<file path="src/rtl/mors_to_num.sv">
// Serial Morse receiver: measures mark/space runs on a one-unit-per-clock line
// and turns each five-element digit character into a digit strobe or an error strobe.
module mors_to_num #(
  parameter int DASH_LEN = 3,
  parameter int GAP_LEN  = 3
) (
  input  logic       clk,
  input  logic       rst,
  input  logic       mors,
  output logic [3:0] digit,
  output logic       digit_valid,
  output logic       sym_err
);

  typedef enum logic [1:0] {
    IDLE  = 2'd0,
    MARK  = 2'd1,
    SPACE = 2'd2
  } state_e;

  localparam logic [2:0] DASH_CNT = 3'(DASH_LEN);
  localparam logic [2:0] GAP_CNT  = 3'(GAP_LEN);

  state_e     state_q, state_d;
  logic [4:0] shreg_q, shreg_d;
  logic [2:0] elem_cnt_q, elem_cnt_d;
  logic [2:0] mark_cnt_q, mark_cnt_d;
  logic [2:0] space_cnt_q, space_cnt_d;
  logic       bad_q, bad_d;
  logic [3:0] digit_q, digit_d;
  logic       digit_valid_q, digit_valid_d;
  logic       sym_err_q, sym_err_d;

  logic [3:0] dec_digit;
  logic       dec_ok;

  // Element pattern, first arrival in bit 4, mapped to the digit it encodes.
  always_comb begin
    dec_digit = 4'd0;
    dec_ok    = 1'b1;
    case (shreg_q)
      5'b01111: dec_digit = 4'd1;
      5'b00111: dec_digit = 4'd2;
      5'b00011: dec_digit = 4'd3;
      5'b00001: dec_digit = 4'd4;
      5'b00000: dec_digit = 4'd5;
      5'b10000: dec_digit = 4'd6;
      5'b11000: dec_digit = 4'd7;
      5'b11100: dec_digit = 4'd8;
      5'b11110: dec_digit = 4'd9;
      5'b11111: dec_digit = 4'd0;
      default:  dec_ok    = 1'b0;
    endcase
  end

  always_comb begin
    state_d       = state_q;
    shreg_d       = shreg_q;
    elem_cnt_d    = elem_cnt_q;
    mark_cnt_d    = mark_cnt_q;
    space_cnt_d   = space_cnt_q;
    bad_d         = bad_q;
    digit_d       = digit_q;
    digit_valid_d = 1'b0;
    sym_err_d     = 1'b0;

    case (state_q)
      IDLE: begin
        if (mors) begin
          state_d    = MARK;
          mark_cnt_d = 3'd1;
        end
      end

      MARK: begin
        if (mors) begin
          if (mark_cnt_q != 3'd7) mark_cnt_d = mark_cnt_q + 3'd1;
        end else begin
          if (mark_cnt_q == 3'd1) begin
            shreg_d = {shreg_q[3:0], 1'b0};
          end else if (mark_cnt_q == DASH_CNT) begin
            shreg_d = {shreg_q[3:0], 1'b1};
          end else begin
            bad_d = 1'b1;
          end
          if (elem_cnt_q != 3'd6) elem_cnt_d = elem_cnt_q + 3'd1;
          // A sixth element can never form a legal digit.
          if (elem_cnt_q >= 3'd5) bad_d = 1'b1;
          mark_cnt_d  = 3'd0;
          space_cnt_d = 3'd1;
          state_d     = SPACE;
        end
      end

      SPACE: begin
        if (mors) begin
          state_d     = MARK;
          mark_cnt_d  = 3'd1;
          space_cnt_d = 3'd0;
        end else if (space_cnt_q == GAP_CNT - 3'd1) begin
          // This zero completes the character gap: decide and start over.
          if ((elem_cnt_q == 3'd5) && !bad_q && dec_ok) begin
            digit_valid_d = 1'b1;
            digit_d       = dec_digit;
          end else begin
            sym_err_d = 1'b1;
          end
          shreg_d     = 5'd0;
          elem_cnt_d  = 3'd0;
          bad_d       = 1'b0;
          space_cnt_d = 3'd0;
          state_d     = IDLE;
        end else begin
          space_cnt_d = space_cnt_q + 3'd1;
        end
      end

      default: state_d = IDLE;
    endcase
  end

  always_ff @(posedge clk) begin
    if (rst) begin
      state_q       <= IDLE;
      shreg_q       <= 5'd0;
      elem_cnt_q    <= 3'd0;
      mark_cnt_q    <= 3'd0;
      space_cnt_q   <= 3'd0;
      bad_q         <= 1'b0;
      digit_q       <= 4'd0;
      digit_valid_q <= 1'b0;
      sym_err_q     <= 1'b0;
    end else begin
      state_q       <= state_d;
      shreg_q       <= shreg_d;
      elem_cnt_q    <= elem_cnt_d;
      mark_cnt_q    <= mark_cnt_d;
      space_cnt_q   <= space_cnt_d;
      bad_q         <= bad_d;
      digit_q       <= digit_d;
      digit_valid_q <= digit_valid_d;
      sym_err_q     <= sym_err_d;
    end
  end

  assign digit       = digit_q;
  assign digit_valid = digit_valid_q;
  assign sym_err     = sym_err_q;

endmodule

</file>
<file path="config.mk">
export PLATFORM = ihp-sg13g2
export DESIGN_NAME = mors_to_num
export DESIGN_NICKNAME = d
export VERILOG_FILES = /design/src/rtl/mors_to_num.sv
export SDC_FILE = /design/constraint.sdc
export NUM_CORES = 1
export LEC_CHECK = 0
export BUFFER_PORTS_ARGS = -buffer_cell sg13g2_buf_1
export CAP_MARGIN = 40
export CORE_UTILIZATION = 55
export CTS_BUF_LIST = sg13g2_buf_8 sg13g2_buf_16
export DETAILED_ROUTE_END_ITERATION = 16
export PLACE_DENSITY = 0.76
export SYNTH_ARGS = -nofsm -noshare
export SYNTH_HDL_FRONTEND = slang
export SYNTH_SLANG_ARGS = --single-unit
export TNS_END_PERCENT = 50
</file>
<file path="constraint.sdc">
create_clock -name clk -period 2.5 [get_ports clk]
set_input_delay 0.5 -clock clk [delete_from_list [all_inputs] [get_ports clk]]
set_output_delay 0.5 -clock clk [all_outputs]
set_load 0.02 [all_outputs]
</file>
==> results of run 1 <==
[layout by cell type, fill, tap and decap left out, drive strengths merged, types with 4 or more instances in the layout]
cell / instances
dfrbpq: 23
tiehi: 23
buf: 20
o21ai: 19
nor2b: 17
nor2: 14
a21oi: 14
nand2b: 10
nand2: 9
inv: 7
nand3: 6
mux2: 5
nor3: 5
nor4: 4
and2: 4
a22oi: 4
[worst paths after layout]
| kind | start | depth (start not counted) | slack, ns | endpoint |
|---|---|---|---|---|
| setup / recovery | state_q[0]$_SDFFE_PP0P_ | 6 | 1.11 | shreg_q[0]$_SDFFE_PP0P_ |
| hold / removal | bad_q$_SDFFE_PP0P_ | 2 | 0.28 | bad_q$_SDFFE_PP0P_ |
| setup reg to reg | state_q[0]$_SDFFE_PP0P_ | 6 | 1.11 | shreg_q[0]$_SDFFE_PP0P_ |
| hold reg to reg | bad_q$_SDFFE_PP0P_ | 2 | 0.28 | bad_q$_SDFFE_PP0P_ |
[per-layer routing]
| layer | track usage (%) | vias to the layer above |
|---|---|---|
| Metal1 | - | 630 |
| Metal2 | 15.66 | 506 |
| Metal4 | 0 | 0 |
| Metal3 | 9.078 | 31 |
| Metal5 | 0 | - |
[cell usage after synthesis (3+ instances only)]
cell,count
nor4_1,4
nor2b_1,17
inv_1,5
nor2_1,14
a22oi_1,4
nand3_1,6
or2_1,3
nand3b_1,3
buf_1,4
and2_1,4
buf_4,3
o21ai_1,19
dfrbpq_1,23
nand2_1,8
nand2b_1,8
a21oi_1,14
mux2_1,5
nor3_1,4
[cells by family after synthesis]
group,share of synthesized area [%]
mux,3.642
flops,45.23
simple gates,28.63
compound gates,15.44
other cells,0.2914
xor+xnor,0.5827
buf+inv,6.191
[critical path, cell delays in order (launching register included)]
cell,delay [ns]
dfrbpq_1,0.17
buf_1,0.14
inv_1,0.12
nor2_1,0.11
o21ai_1,0.33
or2_1,0.23
mux2_1,0.18
[final cells by class]
| type | count | area (sq um) | area share (%) |
|---|---|---|---|
| clock buffers | 5 | 117.9 | 4.268 |
| clock inverters | 1 | 5.443 | 0.1970 |
| inverters | 6 | 34.47 | 1.248 |
| multi-input cells | 124 | 1203 | 43.53 |
| flip-flops and latches | 23 | 1127 | 40.77 |
| tie cells | 23 | 166.9 | 6.041 |
| repair buffers | 15 | 108.9 | 3.940 |
[sequential cells by signal, indices dropped and copies added (netlist names)]
name and count:
state_q 2, sym_err 1, space_cnt_q 3, shreg_q 5, digit_valid 1, elem_cnt_q 3, mark_cnt_q 3, digit 4
bad_q 1
[through the flow]
stage | instance area, sq um | utilization (%) | setup slack (ns) | hold slack, ns | power, uW
finish | 2763 | 64.45 | 1.106 | 0.2835 | 783.6
global placement | 2640 | 61.57 | 1.087 | 0.2832 | 550.6
global route | 2763 | 64.45 | 0.9788 | 0.3018 | 810.3
CTS | 2763 | 64.45 | 1.104 | 0.2828 | 788.4
floorplan | 2651 | - | 1.313 | 0.2622 | 546.1
detailed placement | 2640 | 61.57 | 1.072 | 0.2753 | 551.7
[power breakdown]
| part | internal (uW) | total [uW] | switching (uW) |
|---|---|---|---|
| Clock | 148 | 235 | 86.4 |
| Combinational | 12.5 | 37.9 | 25.3 |
| Sequential | 506 | 511 | 4.56 |
==> out/qor.csv, run 1 <==
metric,value,unit
Worst EP required,2.52,ns
clock skew,0.002036,ns
core area,0.004287,sq mm
"top cells by area, synth","dfrbpq_1 45%, o21ai_1 6.9%, nor2b_1 6.2%",
IO buf count,8,
placed insts,191,
top cell type's share of synthesized area,45.23,%
clk sinks,23,
Worst setup EP type,register,
Routed WL,3867,microns
Post-CTS Setup Inserts,0,
Die X,102.3,microns
Max Fclk,717.6,MHz
Die ar.,0.01047,sq mm
Fin. Hold Viols,0,
CTS tree,built,
ys flop type,dfrbpq_1,
final worst path period share,55.74,%
DP Wirelength,3069,microns
startpoint types,register,
Placer Congestion,0.4355,
routed vias,1167,
P&R area growth vs syn,10.92,%
Setup CP Type,register to register,
final number of max-transition violations,0,
share of cells above drive strength 1,5.076,%
cells after synthesis,163,
post-cts sizing count,0,
top layer used by detailed routing,Metal4,
DRT Pass-1 Iters,4,
CTS max path bufs,2,
Metal4 wire len,142,microns
clock buffer count from CTS,5,
mapped cell area,0.002491,sq mm
"FF+latch count, synth",23,
TAP cells,0,
Yosys warnings,1,
power per cell area,283.6,mW/mm^2
first-pass GRT wire length,6969,microns
DR WL/cell,19.63,microns
Synth Area per Inst,15.28,sq um
Worst-Skew Late Latency,0.14,ns
crit path max fanout,8,
Pleak,0.1046,uW
TNS Setup,0,ns
Routed Antenna Nets,0,
fillers,236,
die height,102.3,microns
Detailed Route Iter0 Violations,73,
sequential share of the synthesized area,45.23,%
hold buffer count at cts,0,
unrepaired setup endpoints after global routing,no,
slew at the pin closest to its max-slew limit,0.3611,ns
DR vias/cell,5.924,
Global Route Usage Sum,5.957,%
Root Buffer,buf_8,
Max Cap Viol,0,
Hold Path Class,register to register,
Cell variety after synth,29,
initial cell density of the core,58.10,%
Metal3 wire length,1664,microns
drc violations,0,
post-route insts no fill,197,
wire length on Metal2,2060,microns
Synth area leader,dfrbpq_1,
grt total ovfl,0,
max-fanout violation count,0,
Final #Nets,201,
CP Data Arrival Time,1.42,ns
clock slew at reported path FFs,0.03,ns
H-tree Lvls,2,
status,"finished, final reports clean",
post-layout min period,1.394,ns
largest net degree at the start of global routing,9,
I/O Pins,9,
final setup fails,0,
vias in the first global route,1213,
Max IR drop VDD,1.992,mV
initial antenna violation count,0,
Diodes inserted,0,
Max transition margin,85.60,%
FP Rows,17,
Note: power is estimated with default switching activity, not from simulation.
==> run 2: changes to the inputs <==
--- a/config.mk
+++ b/config.mk
@@ -5,12 +5,13 @@
 export SDC_FILE = /design/constraint.sdc
 export NUM_CORES = 1
 export LEC_CHECK = 0
+export ABC_AREA = 1
 export BUFFER_PORTS_ARGS = -buffer_cell sg13g2_buf_1
 export CAP_MARGIN = 40
-export CORE_UTILIZATION = 55
+export CORE_UTILIZATION = 53
 export CTS_BUF_LIST = sg13g2_buf_8 sg13g2_buf_16
 export DETAILED_ROUTE_END_ITERATION = 16
-export PLACE_DENSITY = 0.76
+export PLACE_DENSITY = 0.77
 export SYNTH_ARGS = -nofsm -noshare
 export SYNTH_HDL_FRONTEND = slang
 export SYNTH_SLANG_ARGS = --single-unit
==> constraint.sdc (replaced) <==
create_clock -name clk -period 1.2 [get_ports clk]
set_input_delay 0.24 -clock clk [delete_from_list [all_inputs] [get_ports clk]]
set_output_delay 0.24 -clock clk [all_outputs]
set_load 0.02 [all_outputs]
==> out/qor.csv, run 2 <==
metric,value,unit
worst hold start,bad_q$_SDFFE_PP0P_,
Max IR drop VDD,3.509,mV
CTS max path bufs,2,
Detailed Route Iter0 Violations,110,
power per cell area,614.3,mW/mm^2
top cell type's share of synthesized area,47.26,%
startpoint types,register,
post-layout min period,1.060,ns
Largest register FFs,5,
Pleak,0.1102,uW
fin util,63.99,%
sequential share of the synthesized area,47.26,%
Worst Hold End,bad_q$_SDFFE_PP0P_,
FP Rows,17,
Die ar.,0.01042,sq mm
I/O Pins,9,
final number of max-transition violations,0,
"commonest non-fill, non-tap cell in the layout",nand2_1,
share of cells above drive strength 1,13.59,%
Synth area leader,dfrbpq_1,
multi-input combinational cell area,0.001107,sq mm
clock buffer count from CTS,5,
Hold Path Class,register to register,
die height,102.1,microns
DR WL/cell,18.02,microns
Max Fclk,943.5,MHz
Worst EP required,1.22,ns
slew at the pin closest to its max-slew limit,0.1941,ns
fillers,211,
Synth Area per Inst,14.19,sq um
Global Route Usage Sum,5.589,%
Placer Congestion,0.4628,
ys flop type,dfrbpq_1,
final worst path period share,88.32,%
DP Wirelength,2931,microns
largest reg by FF count,shreg_q,
Routed WL,3713,microns
Worst R2R Start,shreg_q[4]$_SDFFE_PP0P_,
largest net degree at the start of global routing,9,
DRT Pass-1 Iters,4,
Final #Nets,210,
"top cells by area, synth","dfrbpq_1 47%, nand2_1 7.9%, nor2_1 7.3%",
clock skew,0.002645,ns
final setup fails,0,
drc violations,0,
vias in the first global route,1118,
crit path max fanout,6,
IO buf count,8,
first-pass GRT wire length,6458,microns
Reg2Reg Setup Slack,0.14,ns
hold depth,2,
P&R area growth vs syn,15.07,%
TNS Setup,0,ns
Worst setup EP type,register,
TAP cells,0,
Root Buffer,buf_8,
Die X,102.1,microns
CP Data Arrival Time,1.08,ns
Diodes inserted,0,
unrepaired setup endpoints after global routing,no,
register area,0.001127,sq mm
initial cell density of the core,55.61,%
clock slew at reported path FFs,0.03,ns
clk sinks,23,
Yosys warnings,1,
capturing point of the worst reg2reg path,digit[0]$_SDFFE_PP0P_,
DR vias/cell,5.733,
status,"finished, final reports clean",
H-tree Lvls,2,
core area,0.004287,sq mm
CTS tree,built,
Reg2Reg Depth,8,
Worst-Skew Late Latency,0.14,ns
cells after synthesis,168,
"top cells by count, synth","26 x nand2_1, 24 x nor2_1, 23 x dfrbpq_1, 19 x inv_1, 18 x a21oi_1",
Fin. Hold Viols,0,
routed vias,1181,
max-fanout violation count,0,
mapped cell area,0.002384,sq mm
Max transition margin,92.26,%
hold buffer count at cts,0,
"FF+latch count, synth",23,
"commonest non-fill, non-tap cells in the layout","25 x nand2_1, 24 x nor2_1, 23 x dfrbpq_1, 23 x tiehi, 20 x inv_1",
Max Cap Viol,0,
Setup CP Type,register to register,
grt total ovfl,0,
"count leader, synth",nand2_1,
Routed Antenna Nets,0,
initial antenna violation count,0,
Cell variety after synth,23,
-- run 2: cell count changes after synthesis, sizes merged, moves of 3 or more --
cell | previous run | this run
nand2 | 9 | 32
o21ai | 19 | 5
or2 | 3 | 0
nor2b | 17 | 3
nor3 | 5 | 11
nor2 | 14 | 28
inv | 6 | 23
and2 | 4 | 0
mux2 | 5 | 0
a21oi | 14 | 18
nand2b | 10 | 3
buf | 9 | 1
nor4 | 4 | 1
-- run 2: power by group --
group / internal (uW) / switching [uW] / total [uW]
combinational: 31.6 / 69.0 / 101
sequential: 1070 / 18.0 / 1090
clock: 310 / 190 / 499
-- run 2: cell families (layout without fill, tap and decap cells) --
logic type,Yosys count,in the layout,share of synthesized area (%)
simple gates,92,92,34.78
compound gates,26,26,10.27
buf+inv,24,40,6.165
flops,23,23,47.26
xor+xnor,2,2,1.218
other cells,1,23,0.3044
-- run 2: how the worst max path moves through the flow --
stage	from	end	slack, ns	cells past startpoint
global route	shreg_q[3]$_SDFFE_PP0P_	digit[0]$_SDFFE_PP0P_	0.02	9
floorplan	shreg_q[1]$_SDFFE_PP0P_	digit[0]$_SDFFE_PP0P_	0.28	9
global placement	mors	shreg_q[4]$_SDFFE_PP0P_	0.17	8
finish	shreg_q[4]$_SDFFE_PP0P_	digit[0]$_SDFFE_PP0P_	0.14	8
detailed placement	mors	mark_cnt_q[0]$_SDFFE_PP0P_	0.12	9
CTS	shreg_q[1]$_SDFFE_PP0P_	digit[0]$_SDFFE_PP0P_	0.13	9
-- run 2: layout make-up --
type / count / area share, %
sequential: 23 / 41.07
multi-input combinational: 120 / 40.34
tie: 23 / 6.085
inverter: 23 / 5.093
clock buffer: 5 / 4.299
timing repair buffer: 11 / 2.910
clock inverter: 1 / 0.1984
-- run 2: through the flow --
step                setup WS, ns  std cells  power, uW  instance area (sq um)  hold slack, ns
CTS                       0.1303        206       1694                   2740          0.2984
floorplan                 0.2806        190       1166                   2544          0.2741
finish                    0.1401        206       1685                   2743          0.3013
global route             0.01786        206       1742                   2743          0.3070
detailed placement        0.1184        200       1192                   2616          0.2918
global placement          0.1697        200       1187                   2616          0.2903
-- run 2: what timing repair did --
item | CTS | global route
setup endpoints to repair | 0 | 3
gates resized for setup | 0 | 1
setup buffers | 0 | 0
-- run 2: per-layer routing --
layer / wire (microns) / vias up / track usage [%]
Metal1: - / 620 / -
Metal2: 2006 / 493 / 16.50
Metal3: 1379 / 68 / 6.989
Metal4: 328 / 0 / 0.2813
Metal5: 0 / - / 0
-- run 2: worst max-delay path: stages (launching register included) --
cell	delay, ns
dfrbpq_1	0.23
nor2_1	0.14
nand2_1	0.13
nand2_1	0.06
nor2_1	0.04
nor2b_2	0.08
nand2_2	0.10
nand2b_1	0.06
nor2b_2	0.10
==> run 3: changes to the inputs <==
--- a/config.mk
+++ b/config.mk
@@ -8,10 +8,12 @@
 export ABC_AREA = 1
 export BUFFER_PORTS_ARGS = -buffer_cell sg13g2_buf_1
 export CAP_MARGIN = 40
-export CORE_UTILIZATION = 53
+export CORE_MARGIN = 25
+export CORE_UTILIZATION = 55
 export CTS_BUF_LIST = sg13g2_buf_8 sg13g2_buf_16
 export DETAILED_ROUTE_END_ITERATION = 16
-export PLACE_DENSITY = 0.77
+export GPL_TIMING_DRIVEN = 0
+export PLACE_DENSITY = 0.76
 export SYNTH_ARGS = -nofsm -noshare
 export SYNTH_HDL_FRONTEND = slang
 export SYNTH_SLANG_ARGS = --single-unit
==> constraint.sdc (replaced) <==
create_clock -name clk -period 1.15 [get_ports clk]
set_input_delay 0.23 -clock clk [delete_from_list [all_inputs] [get_ports clk]]
set_output_delay 0.23 -clock clk [all_outputs]
set_load 0.02 [all_outputs]
==> out/qor.csv, run 3 (synthesis results as in run 2) <==
metric,value,unit
status,"finished, final reports clean",
CP Data Arrival Time,1.09,ns
H-tree Lvls,2,
Detailed Route Iter0 Violations,111,
placed insts,199,
Worst setup EP type,register,
capturing point of the worst reg2reg path,digit[0]$_SDFFE_PP0P_,
clock skew,0.003134,ns
routed vias,1221,
first-pass GRT wire length,6537,microns
grt total ovfl,0,
P&R area growth vs syn,17.58,%
TAP cells,0,
core area,0.004195,sq mm
Max Cap Viol,0,
Fin. Hold Viols,0,
crit-path max cell delay,0.26,ns
Root Buffer,buf_8,
Worst EP required,1.17,ns
Max IR drop VDD,7.107,mV
clk sinks,23,
Hold Path Class,input port to register,
Routed Antenna Nets,0,
clock slew at reported path FFs,0.03,ns
Worst R2R Start,shreg_q[4]$_SDFFE_PP0P_,
initial cell density of the core,56.83,%
final worst path period share,93.23,%
Max transition margin,91.27,%
Final #Nets,215,
"commonest non-fill, non-tap cells in the layout","24 x nor2_1, 23 x nand2_1, 23 x tiehi",
worst setup path startpoint,shreg_q[4]$_SDFFE_PP0P_,
Reg2Reg Setup Slack,0.08,ns
initial antenna violation count,0,
Placer Congestion,0.4544,
die height,115.8,microns
DR WL/cell,18.55,microns
power per cell area,628.9,mW/mm^2
clock buffer count from CTS,5,
CTS tree,built,
post-route insts no fill,211,
DP Wirelength,3008,microns
fin util,66.83,%
max-fanout violation count,0,
vias in the first global route,1123,
Buf/Inv on CP,1,
CP Capture Point,digit[0]$_SDFFE_PP0P_,
worst hold start,mors,
IO buf count,8,
Setup CP Type,register to register,
final number of max-transition violations,0,
Largest register FFs,5,
Diodes inserted,0,
Routed WL,3913,microns
post-layout min period,1.072,ns
Die X,115.8,microns
crit path max fanout,6,
Die ar.,0.01342,sq mm
Stages on worst setup path,9,
Worst-Skew Late Latency,0.14,ns
startpoint types,register,
share of cells above drive strength 1,16.11,%
slew at the pin closest to its max-slew limit,0.2190,ns
crit-path cells,nand2_2 -> nor2_2 -> nor2_1 -> inv_1 -> nor2_1 -> nor2b_2 -> nand2_2 -> nand2b_1 -> nor2b_2,
largest reg by FF count,shreg_q,
"Slowest-stage cell, CP",dfrbpq_1,
largest net degree at the start of global routing,9,
drc violations,0,
critical path's top delay family,simple AND/OR/NAND/NOR gates,
"commonest non-fill, non-tap cell in the layout",nor2_1,
CTS max path bufs,2,
final setup fails,0,
Max Fclk,932.7,MHz
hold buffer count at cts,0,
Reg2Reg Depth,9,
I/O Pins,9,
DRT Pass-1 Iters,4,
Pleak,0.09987,uW
DR vias/cell,5.787,
FP Rows,17,
Global Route Usage Sum,4.210,%
[run 3: per-stage QoR]
stage / setup TNS [ns] / power [uW] / hold WS (ns) / setup slack, ns / area [sq um]
4_1_cts: 0 / 1767 / 0.2963 / 0.05710 / 2732
3_5_place_dp: 0 / 1243 / 0.2914 / 0.07408 / 2609
2_1_floorplan: 0 / 1216 / 0.2741 / 0.2306 / 2544
3_3_place_gp: 0 / 1237 / 0.2862 / 0.1099 / 2602
6_report: 0 / 1763 / 0.2995 / 0.07785 / 2803
5_1_grt: -0.05912 / 1829 / 0.3224 / -0.02665 / 2803
[run 3: what timing repair did]
| item | CTS | global route |
|---|---|---|
| gates resized for setup | 0 | 7 |
| setup buffers | 0 | 6 |
| endpoints found under the setup margin | 0 | 10 |
[run 3: routing by layer]
| layer | track usage [%] | wire (microns) | vias to the layer above | share of wire [%] |
|---|---|---|---|---|
| Metal5 | 0 | 5 | - | 0.13 |
| Metal4 | 0.4077 | 294 | 2 | 7.5 |
| Metal3 | 5.638 | 1457 | 57 | 37 |
| Metal2 | 11.55 | 2156 | 532 | 55 |
| Metal1 | - | - | 630 | - |
[run 3: final cells by class]
cell class | count | area (sq um)
buffer | 1 | 7.258
clock buffer | 5 | 117.9
clock inverter | 1 | 5.443
fill | 209 | 1392
inverter | 23 | 139.7
multi-input combinational | 120 | 1127
sequential | 23 | 1130
tie | 23 | 166.9
timing repair buffer | 15 | 108.9
[run 3: worst min-delay path by stage]
| stage | endpoint | cells past startpoint |
|---|---|---|
| floorplan | space_cnt_q[1]$_SDFFE_PP0P_ | 2 |
| global placement | space_cnt_q[1]$_SDFFE_PP0P_ | 2 |
| detailed placement | bad_q$_SDFFE_PP0P_ | 2 |
| CTS | state_q[0]$_SDFFE_PP0P_ | 3 |
| global route | shreg_q[4]$_SDFFE_PP0P_ | 2 |
| finish | state_q[0]$_SDFFE_PP0P_ | 3 |
[run 3: worst reg2reg max path, delay by kind of cell (launching register included)]
family,cells,stage delay [ns]
buffers and inverters,1,0.04
DFF,1,0.26
and+or+nand+nor,8,0.67
[run 3: power breakdown]
part           internal, uW  switching, uW
sequential             1110           20.0
combinational          34.7           73.1
clock                   323            198
